### config.mk
export PLATFORM = ihp-sg13g2
export DESIGN_NAME = gb_timer
export DESIGN_NICKNAME = d
export VERILOG_FILES = /design/src/rtl/gb_bus_pkg.sv /design/src/rtl/gb_timer_edge.sv /design/src/rtl/gb_timer.sv
export SDC_FILE = /design/constraint.sdc
export NUM_CORES = 1
export LEC_CHECK = 0
export BUFFER_PORTS_ARGS = -buffer_cell sg13g2_buf_2
export CELL_PAD_IN_SITES_DETAIL_PLACEMENT = 0
export CELL_PAD_IN_SITES_GLOBAL_PLACEMENT = 1
export CORE_MARGIN = 22
export CORE_UTILIZATION = 42
export CTS_CLUSTER_SIZE = 8
export DETAILED_ROUTE_END_ITERATION = 12
export PLACE_DENSITY = 0.78
export SLEW_MARGIN = 20
export SYNTH_ARGS = -nofsm -noshare
export SYNTH_HDL_FRONTEND = slang
export SYNTH_SLANG_ARGS = --single-unit
### constraint.sdc
create_clock -name clk -period 1.8 [get_ports clk]
set_input_delay 0.27 -clock clk [delete_from_list [all_inputs] [get_ports clk]]
set_output_delay 0.27 -clock clk [all_outputs]
set_load 0.01 [all_outputs]
### src/rtl/gb_bus_pkg.sv
// rtl/gb_bus_pkg.sv - shared CPU bus constants and timer types
//
// Purpose: register offsets and IO base addresses for the 0xFFxx IO page,
// the timer reload state type, and the TAC clock-select helper.
// Ports: none (package).
package gb_bus_pkg;

  // IO page base addresses
  localparam logic [15:0] IO_BASE_ADDR    = 16'hFF00;
  localparam logic [15:0] TIMER_BASE_ADDR = 16'hFF04;
  localparam logic [15:0] IF_ADDR         = 16'hFF0F;

  // Timer register offsets from the timer base
  localparam logic [1:0] DIV_OFS  = 2'd0;
  localparam logic [1:0] TIMA_OFS = 2'd1;
  localparam logic [1:0] TMA_OFS  = 2'd2;
  localparam logic [1:0] TAC_OFS  = 2'd3;

  typedef enum logic [1:0] {
    IDLE   = 2'd0,
    DELAY  = 2'd1,
    RELOAD = 2'd2
  } timer_state_t;

  // div_cnt bit that clocks TIMA for a given TAC[1:0] setting
  function automatic logic [3:0] tac_bit(input logic [1:0] clk_sel);
    logic [3:0] b;
    case (clk_sel)
      2'b00:   b = 4'd9;
      2'b01:   b = 4'd3;
      2'b10:   b = 4'd5;
      default: b = 4'd7;
    endcase
    return b;
  endfunction

endpackage

### src/rtl/gb_timer_edge.sv
// rtl/gb_timer_edge.sv - divider counter and TIMA tick edge detector
//
// Purpose: free-running 16-bit divider, TAC bit-select mux and the
// falling-edge detector that produces the TIMA increment tick.
// Ports:
//   clk         system clock
//   rst_n       asynchronous active-low reset
//   div_clr_i   DIV write this cycle (clears the divider)
//   tac_next_i  TAC value after this edge (enable + clock select)
//   div_cnt_o   current divider value
//   tick_o      TIMA increment request for this edge
module gb_timer_edge
  import gb_bus_pkg::*;
(
  input  logic        clk,
  input  logic        rst_n,
  input  logic        div_clr_i,
  input  logic [2:0]  tac_next_i,
  output logic [15:0] div_cnt_o,
  output logic        tick_o
);

  logic [15:0] div_cnt_q, div_cnt_d;
  logic        prev_sig_q;
  logic        sig_next;

  // A DIV write overrides the normal increment
  assign div_cnt_d = div_clr_i ? 16'h0000 : div_cnt_q + 16'd1;

  // Timer signal as it will be after this edge; comparing it with the
  // registered current value makes DIV/TAC writes able to produce a tick.
  assign sig_next = tac_next_i[2] & div_cnt_d[tac_bit(tac_next_i[1:0])];

  always_ff @(posedge clk or negedge rst_n) begin
    if (!rst_n) begin
      div_cnt_q  <= 16'h0000;
      prev_sig_q <= 1'b0;
    end else begin
      div_cnt_q  <= div_cnt_d;
      prev_sig_q <= sig_next;
    end
  end

  assign tick_o    = prev_sig_q & ~sig_next;
  assign div_cnt_o = div_cnt_q;

endmodule

### src/rtl/gb_timer.sv
// rtl/gb_timer.sv - memory-mapped DIV/TIMA/TMA/TAC timer
//
// Purpose: timer register file, TIMA overflow reload sequencer and CPU bus
// decode for the four timer registers at BASE_ADDR..BASE_ADDR+3.
// Ports:
//   clk        system clock (one tick per T-cycle)
//   rst_n      asynchronous active-low reset
//   adr        CPU address
//   data_in    CPU write data
//   wr_en      CPU write strobe
//   data_out   read data, combinational from adr (0xFF when not selected)
//   sel        address decode hit
//   irq_timer  one-cycle timer interrupt request
module gb_timer
  import gb_bus_pkg::*;
#(
  parameter logic [15:0] BASE_ADDR    = TIMER_BASE_ADDR,
  parameter int          RELOAD_DELAY = 4
) (
  input  logic        clk,
  input  logic        rst_n,
  input  logic [15:0] adr,
  input  logic [7:0]  data_in,
  input  logic        wr_en,
  output logic [7:0]  data_out,
  output logic        sel,
  output logic        irq_timer
);

  localparam int CNT_W = (RELOAD_DELAY > 1) ? $clog2(RELOAD_DELAY) : 1;
  localparam logic [CNT_W-1:0] CNT_LOAD = CNT_W'(RELOAD_DELAY - 1);

  timer_state_t     state_q, state_d;
  logic [CNT_W-1:0] cnt_q, cnt_d;
  logic [7:0]       tima_q, tima_d;
  logic [7:0]       tma_q, tma_d;
  logic [2:0]       tac_q, tac_d;

  logic [1:0]  ofs;
  logic        wr_hit, div_wr, tima_wr, tma_wr, tac_wr;
  logic [15:0] div_cnt;
  logic        tick;

  // Bus decode
  assign sel     = (adr[15:2] == BASE_ADDR[15:2]);
  assign ofs     = adr[1:0];
  assign wr_hit  = wr_en & sel;
  assign div_wr  = wr_hit & (ofs == DIV_OFS);
  assign tima_wr = wr_hit & (ofs == TIMA_OFS);
  assign tma_wr  = wr_hit & (ofs == TMA_OFS);
  assign tac_wr  = wr_hit & (ofs == TAC_OFS);

  assign tma_d = tma_wr ? data_in : tma_q;
  assign tac_d = tac_wr ? data_in[2:0] : tac_q;

  gb_timer_edge u_edge (
    .clk        (clk),
    .rst_n      (rst_n),
    .div_clr_i  (div_wr),
    .tac_next_i (tac_d),
    .div_cnt_o  (div_cnt),
    .tick_o     (tick)
  );

  // Reload sequencer and TIMA next-state
  always_comb begin
    state_d = state_q;
    cnt_d   = cnt_q;
    tima_d  = tima_q;
    case (state_q)
      IDLE: begin
        if (tima_wr) begin
          tima_d = data_in;
        end else if (tick) begin
          if (tima_q == 8'hFF) begin
            tima_d  = 8'h00;
            state_d = DELAY;
            cnt_d   = CNT_LOAD;
          end else begin
            tima_d = tima_q + 8'd1;
          end
        end
      end
      DELAY: begin
        // Ticks are dropped here; a TIMA write aborts the pending reload
        if (tima_wr) begin
          tima_d  = data_in;
          state_d = IDLE;
          cnt_d   = '0;
        end else if (cnt_q == '0) begin
          tima_d  = tma_d;
          state_d = RELOAD;
        end else begin
          cnt_d = cnt_q - CNT_W'(1);
        end
      end
      RELOAD: begin
        // TIMA tracks TMA for this cycle, so a TMA write lands in TIMA too;
        // CPU writes to TIMA are lost.
        tima_d  = tma_d;
        state_d = IDLE;
      end
      default: begin
        state_d = IDLE;
        cnt_d   = '0;
      end
    endcase
  end

  always_ff @(posedge clk or negedge rst_n) begin
    if (!rst_n) begin
      state_q <= IDLE;
      cnt_q   <= '0;
      tima_q  <= 8'h00;
      tma_q   <= 8'h00;
      tac_q   <= 3'b000;
    end else begin
      state_q <= state_d;
      cnt_q   <= cnt_d;
      tima_q  <= tima_d;
      tma_q   <= tma_d;
      tac_q   <= tac_d;
    end
  end

  assign irq_timer = (state_q == RELOAD);

  // Read mux
  always_comb begin
    data_out = 8'hFF;
    if (sel) begin
      case (ofs)
        DIV_OFS:  data_out = div_cnt[15:8];
        TIMA_OFS: data_out = tima_q;
        TMA_OFS:  data_out = tma_q;
        default:  data_out = {5'b11111, tac_q};
      endcase
    end
  end

endmodule

==> results.txt, run 1 <==
Status = completed
Most frequent cell on the critical path = mux2_1
Synth Warn # = 1
Global placement routability congestion = 0.4982
Total global-route track usage = 5.977%
Buffers on Ports = 36
Cells along the critical path = buf_2, nor4_1, and3_1, nand4_1, mux2_2, mux2_1, a221oi_1, or2_1, mux2_1
XOR/XNOR Fraction of Synth Area = 5.733%
Top flip-flop cell by instance count after synthesis = dfrbpq_1
Total half-perimeter wirelength after legalization and detailed placement = 7370 um
Largest net degree at the start of global routing = 9
Post-route DRC = 0
Count of nets left with antenna violations after detail routing = 0
Clock-pin slew on the worst setup and hold paths = 40 ps
RSZ-0062 raised after global routing = no
Leakage = 352.3 nW
Initial drt markers = 168
Setup slack, reg-to-reg = 130 ps
Gr ovfl total = 0
Startpoint-to-endpoint class of the critical path = in2reg
Vias after detailed routing = 2,257
Synth cell types = 28
Worst Reg-to-Reg Cells = 8
Fmax = 593.0 MHz
Cell Area, Synth = 4558 um2
Width of the die = 148.2 um
Portion of netlist area occupied by mux cells = 11.31%
Root Buffer Master = buf_4
Number of vias per cell = 6.167
Worst Setup Start Kind = input port
Setup crit end kind = flip-flop
Proportion of layout cells with a drive suffix above 1 = 13.93%
Max-capacitance violation count = 0
Total inserted antenna cells = 0
Clock Skews = 3.871 ps
Die Outline Area = 21,950 um2
Max-fanout violation count = 0
Initial Utilization = 43.07%
I/O pins = 37
Post-cts hold buffer count = 0
TritonRoute pass-1 iters = 4
Tap cell count = 0
Slowest stage delay, CP = 230 ps
Count of clock tree sinks = 40
Number of antenna violations at the first check in global routing = 0
Simple logic cell fraction of the synthesized area = 24.09%
Nets = 395
Vias in the first global route = 2,377
Data arrival time of the critical path = 1790 ps
Hold crit path type = in2async
Crit share post-route = 93.69%
FF+latch count, synth = 40
Post-route worst hold slack = 276.3 ps
Synthesized netlist net count = 315
Peak supply drop = 5751 uV
Count of final hold-check violations = 0
Largest family of logic cells by synthesized area = simple AND/OR/NAND/NOR gates
Max clock buf depth = 2
Total clock buffers created by CTS = 9
Core region area = 10,580 um2
Cells after synthesis = 288
Y dimension of the die = 148.2 um
FP Rows = 27
Cell Pwr Density = 326.7 nW/um2
Routed wire length = 9095 um
Clock tree from TritonCTS = done
Power consumption = 0.001720 W
Synthesis-to-finish area growth = 15.53%
Commonest cells after routing, fill and taps aside = buf_1, dfrbpq_1, buf_2, nor2_1, o21ai_1
Critical path peak fanout = 8
Mapped Avg Cell Area = 15.83 um2
Slew margin rel. = 89.20%
Maximum level of the CTS H-tree = 3
Final Setup Violations = 0
Wire length of the first global-routing pass = 14,700 um
Shortest period the worst path allows = 1686 ps
Final routed wire length divided by cell count = 24.85 um
Post-CTS sizing = 0
Critical R2R Capture = tima_q[5]
Critical path data required time = 1900 ps
Number of setup buffers added after CTS = 0
Most common library cell in the layout ignoring fill and taps = buf_1
Slowest cell on the critical path = or2_1
Transition time of the tightest slew-check pin = 270.9 ps
Compound-Gate Fraction of Synth Area = 11.94%
Sequential fraction of the synthesis area = 43.00%
Number of pins with negative max-slew slack in the final report = 0
Reg2Reg Launch Point = u_edge.div_cnt_o[0]
Worst skew pair latency = 220 ps
[final cells by class]
type | count | area [um2]
fill | 647 | 5316
multi-input combinational | 221 | 2419
sequential | 40 | 1960
timing repair buffer | 83 | 685.8
clock buffer | 9 | 130.6
inverter | 13 | 70.76
[flip-flops by register name, indices dropped and copies added (netlist names)]
signal             flops
cnt_q                  2
state_q                2
tac_q                  3
tima_q                 8
tma_q                  8
u_edge.div_cnt_o      16
u_edge.prev_sig_q      1
[Yosys cell counts, types with 2 or more instances]
library cell	number	area share, %
dfrbpq_1	40	43
xor2_1	9	2.9
mux4_1	3	2.5
and2_1	9	1.8
or2_1	10	2.0
nor2_1	33	5.3
a21oi_1	10	2.0
a22oi_1	9	2.1
nand2b_1	13	2.6
o21ai_1	26	5.2
buf_1	13	2.1
nor2b_1	2	0.40
nand3_1	20	4.0
nor4_1	2	0.48
mux2_1	21	8.4
a21o_1	6	1.7
a221oi_1	3	0.96
and4_1	4	1.3
nand2_1	18	2.9
xnor2_1	9	2.9
and3_1	2	0.56
nand4_1	8	1.9
inv_1	13	1.6
[cells by family (layout without fill, tap and decap cells)]
family,count (synthesis),after routing
DFF,40,40
and+or+nand+nor,124,124
xor gates and xnor gates,18,18
muxes,25,25
AOI/OAI and AO/OA,54,54
buffers and inverters,27,105
[critical path, delay by kind of cell]
| kind | cells | cell delay [ps] |
|---|---|---|
| simple gates | 4 | 720 |
| compound gates | 1 | 170 |
| buf+inv | 1 | 60 |
| mux | 3 | 570 |
[worst max-delay path by stage]
stage | start | end | slack, ps | depth (start not counted)
2_1_floorplan | adr[11] | tima_q[0] | 20 | 9
3_3_place_gp | adr[6] | tima_q[3] | -70 | 9
3_5_place_dp | adr[6] | tima_q[5] | -110 | 9
4_1_cts | u_edge.div_cnt_o[0] | tima_q[5] | 120 | 8
5_1_grt | u_edge.div_cnt_o[0] | tima_q[6] | 5 | 8
6_report | adr[6] | tima_q[5] | 110 | 9
[through the flow]
step                setup slack [ps]  utilization [%]  TNS, ps  instance area, um2  cells
floorplan                      21.81                -        0                4558    288
global placement              -68.97            48.53   -559.5                5135    357
detailed placement            -106.6            48.53   -878.7                5135    357
CTS                            123.8            49.76        0                5265    366
global route                   4.557            49.76        0                5265    366
finish                         113.6            49.76        0                5265    366
[where the power goes]
group | total (W) | internal, W | switching (W)
Combinational | 0.000110 | 0.0000580 | 0.0000522
Sequential | 0.00123 | 0.00121 | 0.0000186
Clock | 0.000379 | 0.000183 | 0.000196
[per-layer routing]
metal / up-vias / global-route usage [%] / routed length, um
Metal4: 0 / 0 / 310
Metal3: 40 / 9.202 / 4039
Metal2: 1014 / 15.48 / 4745
Metal1: 1203 / - / -
Metal5: - / 0 / 0
No activity file was read; power rests on OpenSTA's default activity.
==> run 2: changes to the inputs <==
--- a/config.mk
+++ b/config.mk
@@ -13,7 +13,9 @@
 export CTS_CLUSTER_SIZE = 8
 export DETAILED_ROUTE_END_ITERATION = 12
 export PLACE_DENSITY = 0.78
+export RECOVER_POWER = 100
 export SLEW_MARGIN = 20
 export SYNTH_ARGS = -nofsm -noshare
 export SYNTH_HDL_FRONTEND = slang
+export SYNTH_HIERARCHICAL = 1
 export SYNTH_SLANG_ARGS = --single-unit
==> run 2 against run 1 <==
Net effect:
- global-route usage increased by 0.54 points
- via count grew 9.6%
- highest routed layer is now Metal5
- design area rose by 7.9%
- critical path type unchanged
- sequential power is essentially flat
- the flow now finishes with violations (setup timing)
- flip-flop and latch count is the same
- synthesized area fell by 1.8%
- non-clock buffer count increased by 38
==> results.txt, run 2 <==
Count of final hold-check violations = 0
Root Buffer Master = buf_4
Y dimension of the die = 147.3 um
Peak supply drop = 3202 uV
Flip-flop count of the largest register after layout = 16
Count of clock tree sinks = 40
Tap cell count = 0
Nets = 428
FF+latch count, synth = 40
Power consumption = 0.001762 W
Data arrival time of the critical path = 2250 ps
Worst Reg-to-Reg Cells = 11
Min-Delay Path Depth = 2
Count of nets left with antenna violations after detail routing = 0
Routed wire length = 10,130 um
Total clock buffers created by CTS = 9
Number of vias per cell = 6.201
Critical path peak fanout = 6
Status = finished, violations left
Leakage = 323.5 nW
Shortest period the worst path allows = 2136 ps
Worst skew pair latency = 230 ps
Cell Pwr Density = 310.1 nW/um2
Synthesized netlist net count = 306
Combinational share of power = 6.9%
Final routed wire length divided by cell count = 25.39 um
Gr ovfl total = 0
TritonRoute pass-1 iters = 4
Total inserted antenna cells = 0
Max-capacitance violation count = 0
Final Setup Violations = 11
Sequential group share of total power = 71.5%
Commonest cells after routing, fill and taps aside = buf_1, buf_2, dfrbpq_1, nor2_1, o21ai_1
Internal cell power = 0.001489 W
Number of antenna violations at the first check in global routing = 0
Synthesis-to-finish area growth = 26.86%
Total half-perimeter wirelength after legalization and detailed placement = 7497 um
Proportion of layout cells with a drive suffix above 1 = 19.80%
Fraction of power spent switching nets = 15.47%
Crit share post-route = 118.6%
Worst Setup Start Kind = input port
Critical R2R Capture = tima_q[7]
Startpoint of the lowest-slack hold path = data_in[4]
I/O pins = 37
Total global-route track usage = 6.517%
Cells after synthesis = 279
Max clock buf depth = 2
Initial Utilization = 42.71%
Top cells by count, synth = dfrbpq_1, nor2_1, o21ai_1
Synth area leaders = dfrbpq_1, mux2_1, nor2_1
Min-Delay Endpoint = tma_q[4]
Reg2Reg Launch Point = u_edge/div_cnt_o[2]
Critical path data required time = 1910 ps
Global placement routability congestion = 0.5884
Core region area = 10,480 um2
Post-route setup slack = -335.6 ps
Setup crit end kind = flip-flop
RSZ-0062 raised after global routing = yes
Synth cell types = 28
Number of pins with negative max-slew slack in the final report = 0
Clock-pin slew on the worst setup and hold paths = 40 ps
Sum Neg Setup Slack = -3430 ps
Setup slack, reg-to-reg = 130 ps
Cell Area, Synth = 4478 um2
Maximum level of the CTS H-tree = 3
Top flip-flop cell by instance count after synthesis = dfrbpq_1
Initial drt markers = 167
Mapped Avg Cell Area = 16.05 um2
Failing checks = setup timing
Clock Skews = 7.456 ps
Post-route DRC = 0
Sequential fraction of the synthesis area = 43.76%
Vias in the first global route = 2,540
Vias after detailed routing = 2,474
Share of total power in the clock network = 21.6%
Slew margin rel. = 88.84%
Buffers on Ports = 36
Most common library cell in the layout ignoring fill and taps = buf_1
Switching power = 0.0002725 W
Hold crit path type = in2reg
Post-route worst hold slack = 259.1 ps
Fmax = 468.3 MHz
Startpoint-to-endpoint class of the critical path = in2reg
Wire length of the first global-routing pass = 15,830 um
Width of the die = 147.3 um
Synth Warn # = 4
Max-fanout violation count = 0
Transition time of the tightest slew-check pin = 279.9 ps
Largest net degree at the start of global routing = 9
Cell taking the most area after synthesis = dfrbpq_1
FP Rows = 27
Clock tree from TritonCTS = done
Post-cts hold buffer count = 0
Fill count = 614
Area fraction of the dominant cell type after synthesis = 43.76%
Die Outline Area = 21,680 um2
run 2: worst max-delay path by stage:
stage                     slack [ps]  depth (start not counted)  startpoint    endpoint
after floorplan                 -450                         14      adr[5]   tima_q[7]
after global placement          -470                         16     adr[11]   tima_q[1]
after detailed placement        -550                         16      adr[5]   tima_q[0]
after CTS                       -250                         15      adr[6]   tima_q[0]
after global routing            -460                         18     adr[11]   tima_q[7]
final                           -340                         18     adr[11]  state_q[0]
run 2: logic make-up after synthesis:
| logic type | after synthesis | share of synthesized area (%) |
|---|---|---|
| mux | 21 | 9.887 |
| flops | 40 | 43.76 |
| buf+inv | 24 | 3.323 |
| xor+xnor | 19 | 6.159 |
| simple gates | 130 | 26.74 |
| compound gates | 45 | 10.12 |
run 2: power by group through the flow:
stage | Sequential [W] | Combinational, W | Clock (W)
4_1_cts | 0.00126 | 0.000117 | 0.000392
2_1_floorplan | 0.00127 | 0.0000546 | 0
3_3_place_gp | 0.00127 | 0.000108 | 0
5_1_grt | 0.00126 | 0.000133 | 0.000425
3_5_place_dp | 0.00128 | 0.000109 | 0
6_report | 0.00126 | 0.000121 | 0.000380
run 2: worst max-delay path: stages:
cell     delay (ps)
buf_8            50
and4_1          160
nand4_1         160
nor3_2          140
buf_1           100
nand3_1         110
mux2_2          200
buf_1            90
buf_1            70
a21oi_1          70
o21ai_1          70
a21o_1          140
a21oi_2          90
buf_2           100
buf_2            80
and3_2          160
a21o_1          110
and2_1           80
run 2: stage by stage:
step | cell area [um2] | setup WS (ps) | utilization [%] | instances
floorplan | 4500 | -454.8 | - | 279
global placement | 5146 | -471.7 | 49.08 | 358
detailed placement | 5146 | -550.8 | 49.08 | 358
CTS | 5601 | -250.1 | 53.43 | 400
global route | 5681 | -459.7 | 54.19 | 399
finish | 5681 | -335.6 | 54.19 | 399
run 2: layout make-up:
type	count	area, um2	share of cell area, %
clock buffer	9	130.6	2.300
sequential	40	1960	34.49
timing repair buffer	121	1056	18.59
inverter	14	76.20	1.341
multi-input combinational	215	2459	43.28
run 2: layer usage:
metal / share of wire (%) / track usage (%) / routed length, um
Metal2: 49 / 15.68 / 4989
Metal5: 0.020 / 0 / 2
Metal4: 2.6 / 0.1296 / 268
Metal3: 48 / 10.82 / 4870
run 2: repair_timing:
action / 4_1_cts / 5_1_grt
setup buffers: 33 / 9
setup endpoints to repair: 11 / 21
gates resized for setup: 14 / 13
cloned: 0 / 0
pin swaps: 9 / 16
==> run 3: changes to the inputs <==
--- a/config.mk
+++ b/config.mk
@@ -5,14 +5,14 @@
 export SDC_FILE = /design/constraint.sdc
 export NUM_CORES = 1
 export LEC_CHECK = 0
-export BUFFER_PORTS_ARGS = -buffer_cell sg13g2_buf_2
 export CELL_PAD_IN_SITES_DETAIL_PLACEMENT = 0
 export CELL_PAD_IN_SITES_GLOBAL_PLACEMENT = 1
 export CORE_MARGIN = 22
-export CORE_UTILIZATION = 42
+export CORE_UTILIZATION = 45
 export CTS_CLUSTER_SIZE = 8
 export DETAILED_ROUTE_END_ITERATION = 12
-export PLACE_DENSITY = 0.78
+export DONT_BUFFER_PORTS = 1
+export PLACE_DENSITY = 0.77
 export RECOVER_POWER = 100
 export SLEW_MARGIN = 20
 export SYNTH_ARGS = -nofsm -noshare
==> run 3 against run 2 <==
Net effect:
- the run still ends with setup timing unresolved
- utilization is 2.9 points lower
- count of clock-buffer cells in the layout unchanged
- first-iteration DRC count shrank 57%
- non-clock buffer count down 70
- design area down 12%
- setup slack improved by 90 ps
- flip-flop and latch count unchanged
- register-to-register slack hardly changed
- critical path type unchanged
- largest power group unchanged
==> results.txt, run 3 (synthesis gave the netlist of run 2 again) <==
Routed wire length = 9010 um
Number of pins with negative max-slew slack in the final report = 0
Clock tree from TritonCTS = done
Die Outline Area = 20,670 um2
Post-cts hold buffer count = 0
Final Instance Count excl. Fillers = 329
Core region area = 9765 um2
Post-Place Cells = 309
Maximum level of the CTS H-tree = 3
Buffers on Ports = 0
End-of-flow core utilization = 51.34%
Hold crit path type = in2async
Max-fanout violation count = 0
Clock Skews = 7.238 ps
I/O pins = 37
Slowest cell on the critical path = mux2_2
Final routed wire length divided by cell count = 27.39 um
Slowest stage delay, CP = 210 ps
Root Buffer Master = buf_4
Width of the die = 143.8 um
Shortest period the worst path allows = 2045 ps
Max clock buf depth = 2
Vias after detailed routing = 2,161
Synthesis-to-finish area growth = 11.95%
Proportion of layout cells with a drive suffix above 1 = 12.46%
Most common library cell in the layout ignoring fill and taps = dfrbpq_1
Largest net degree at the start of global routing = 41
Status = finished, violations left
Count of final hold-check violations = 0
Nets = 358
TritonRoute pass-1 iters = 4
Critical path peak fanout = 5
Tap cell count = 0
Post-route worst hold slack = 139.0 ps
Transition time of the tightest slew-check pin = 310.3 ps
Worst skew pair latency = 230 ps
Count of nets left with antenna violations after detail routing = 0
Storage cell area = 1960 um2
Post-detailed-placement cell area = 4728 um2
Peak supply drop = 2810 uV
Y dimension of the die = 143.8 um
Global placement routability congestion = 0.5117
Wire length of the first global-routing pass = 14,130 um
Post-route DRC = 0
Number of vias per cell = 6.568
Worst Setup Start Kind = input port
Cells along the critical path = nor4_2, nand3_1, nor3_2, nand3_1, mux2_2, buf_4, nor4_2, mux2_2, a21o_1, a21oi_2, or2_1, mux2_2, o21ai_1, nand3_1, and4_1, o21ai_1
Total clock buffers created by CTS = 9
Number of buffers and inverters on the critical path = 1
Failing checks = setup timing
Cell type group with the largest total delay on the critical path = simple AND/OR/NAND/NOR gates
Commonest cells after routing, fill and taps aside = dfrbpq_1, nor2_1, buf_1, o21ai_1, nand3_1
RSZ-0062 raised after global routing = yes
Flip-flop count of the largest register after layout = 16
Clock-pin slew on the worst setup and hold paths = 40 ps
Cell Pwr Density = 339.4 nW/um2
Setup crit end kind = flip-flop
WP depth = 16
Leakage = 309.2 nW
Vias in the first global route = 2,273
Total inserted antenna cells = 0
Gr ovfl total = 0
Post-route standard cell area excluding fillers = 5013 um2
Slew margin rel. = 87.63%
Fill count = 605
Crit share post-route = 113.6%
Total half-perimeter wirelength after legalization and detailed placement = 6751 um
Count of clock tree sinks = 40
Max-capacitance violation count = 0
Initial drt markers = 72
Post-route setup slack = -245.2 ps
Worst Reg-to-Reg Cells = 11
Startpoint-to-endpoint class of the critical path = in2reg
Number of antenna violations at the first check in global routing = 0
Initial Utilization = 45.86%
Total global-route track usage = 6.291%
Critical path data required time = 1900 ps
FP Rows = 26
Data arrival time of the critical path = 2150 ps
Final Setup Violations = 11
Fmax = 489.0 MHz
Area occupied by multi-input gates = 2428 um2
[run 3: cell count changes in the layout (fill, tap and decap cells not counted), moves of 2 or more]
cell     change
buf_1       -37
buf_2       -31
a21oi_1      +4
buf_4        +2
a21oi_2      -4
buf_8        -3
[run 3: area by class of cell]
class / instances / area share [%]
multi-input combinational: 215 / 48.43
sequential: 40 / 39.09
clock buffer: 9 / 2.606
timing repair buffer: 51 / 8.360
inverter: 14 / 1.520
[run 3: stage by stage]
| stage | total power [W] | setup slack [ps] | TNS (ps) |
|---|---|---|---|
| final | 0.001701 | -245.2 | -2434 |
| after global routing | 0.001748 | -413.2 | -4182 |
| after CTS | 0.001712 | -143.1 | -1905 |
| after detailed placement | 0.001333 | -434.5 | -4444 |
| after global placement | 0.001332 | -396.2 | -4044 |
| after floorplan | 0.001325 | -454.8 | -3981 |
[run 3: timing repair]
| action | 4_1_cts | 5_1_grt |
|---|---|---|
| pin swaps | 9 | 6 |
| endpoints found under the hold margin | 0 | 0 |
| endpoints found under the setup margin | 11 | 20 |
| setup buffers | 12 | 2 |
| resized for setup | 13 | 4 |
[run 3: per-layer routing]
metal	wire length, um	part of all wire (%)	vias to the layer above	GRT usage, %
Metal2	4281	48	1009	14.27
Metal3	4639	51	22	11.22
Metal5	0	0	-	0
Metal1	-	-	1130	-
Metal4	89	0.99	0	0
[run 3: report_power, final]
part	internal (W)	switching, W
combinational	0.0000341	0.0000244
sequential	0.00124	0.0000188
clock	0.000183	0.000199
total	0.00146	0.000242
[run 3: worst paths after layout]
kind / endpoint / startpoint / slack, ps
min in group clk: tma_q[0] / data_in[0] / 190
max in group asynchronous: u_edge/div_cnt_o[5] / rst_n / 1630
max: tima_q[7] / adr[6] / -250
max reg2reg: tima_q[7] / u_edge/div_cnt_o[2] / 120
min reg2reg: cnt_q[1] / cnt_q[0] / 330
min: tma_q[6] / rst_n / 140
[run 3: worst reg2reg max path, stage by stage, from the launching register on]
cell and delay [ps]:
dfrbpq_1 220, nand3_1 200, or3_2 220, a221oi_1 160
a21o_1 160, a21oi_2 60, or2_1 120, mux2_2 150
o21ai_1 50, nand3_1 80, and4_1 90, o21ai_1 30
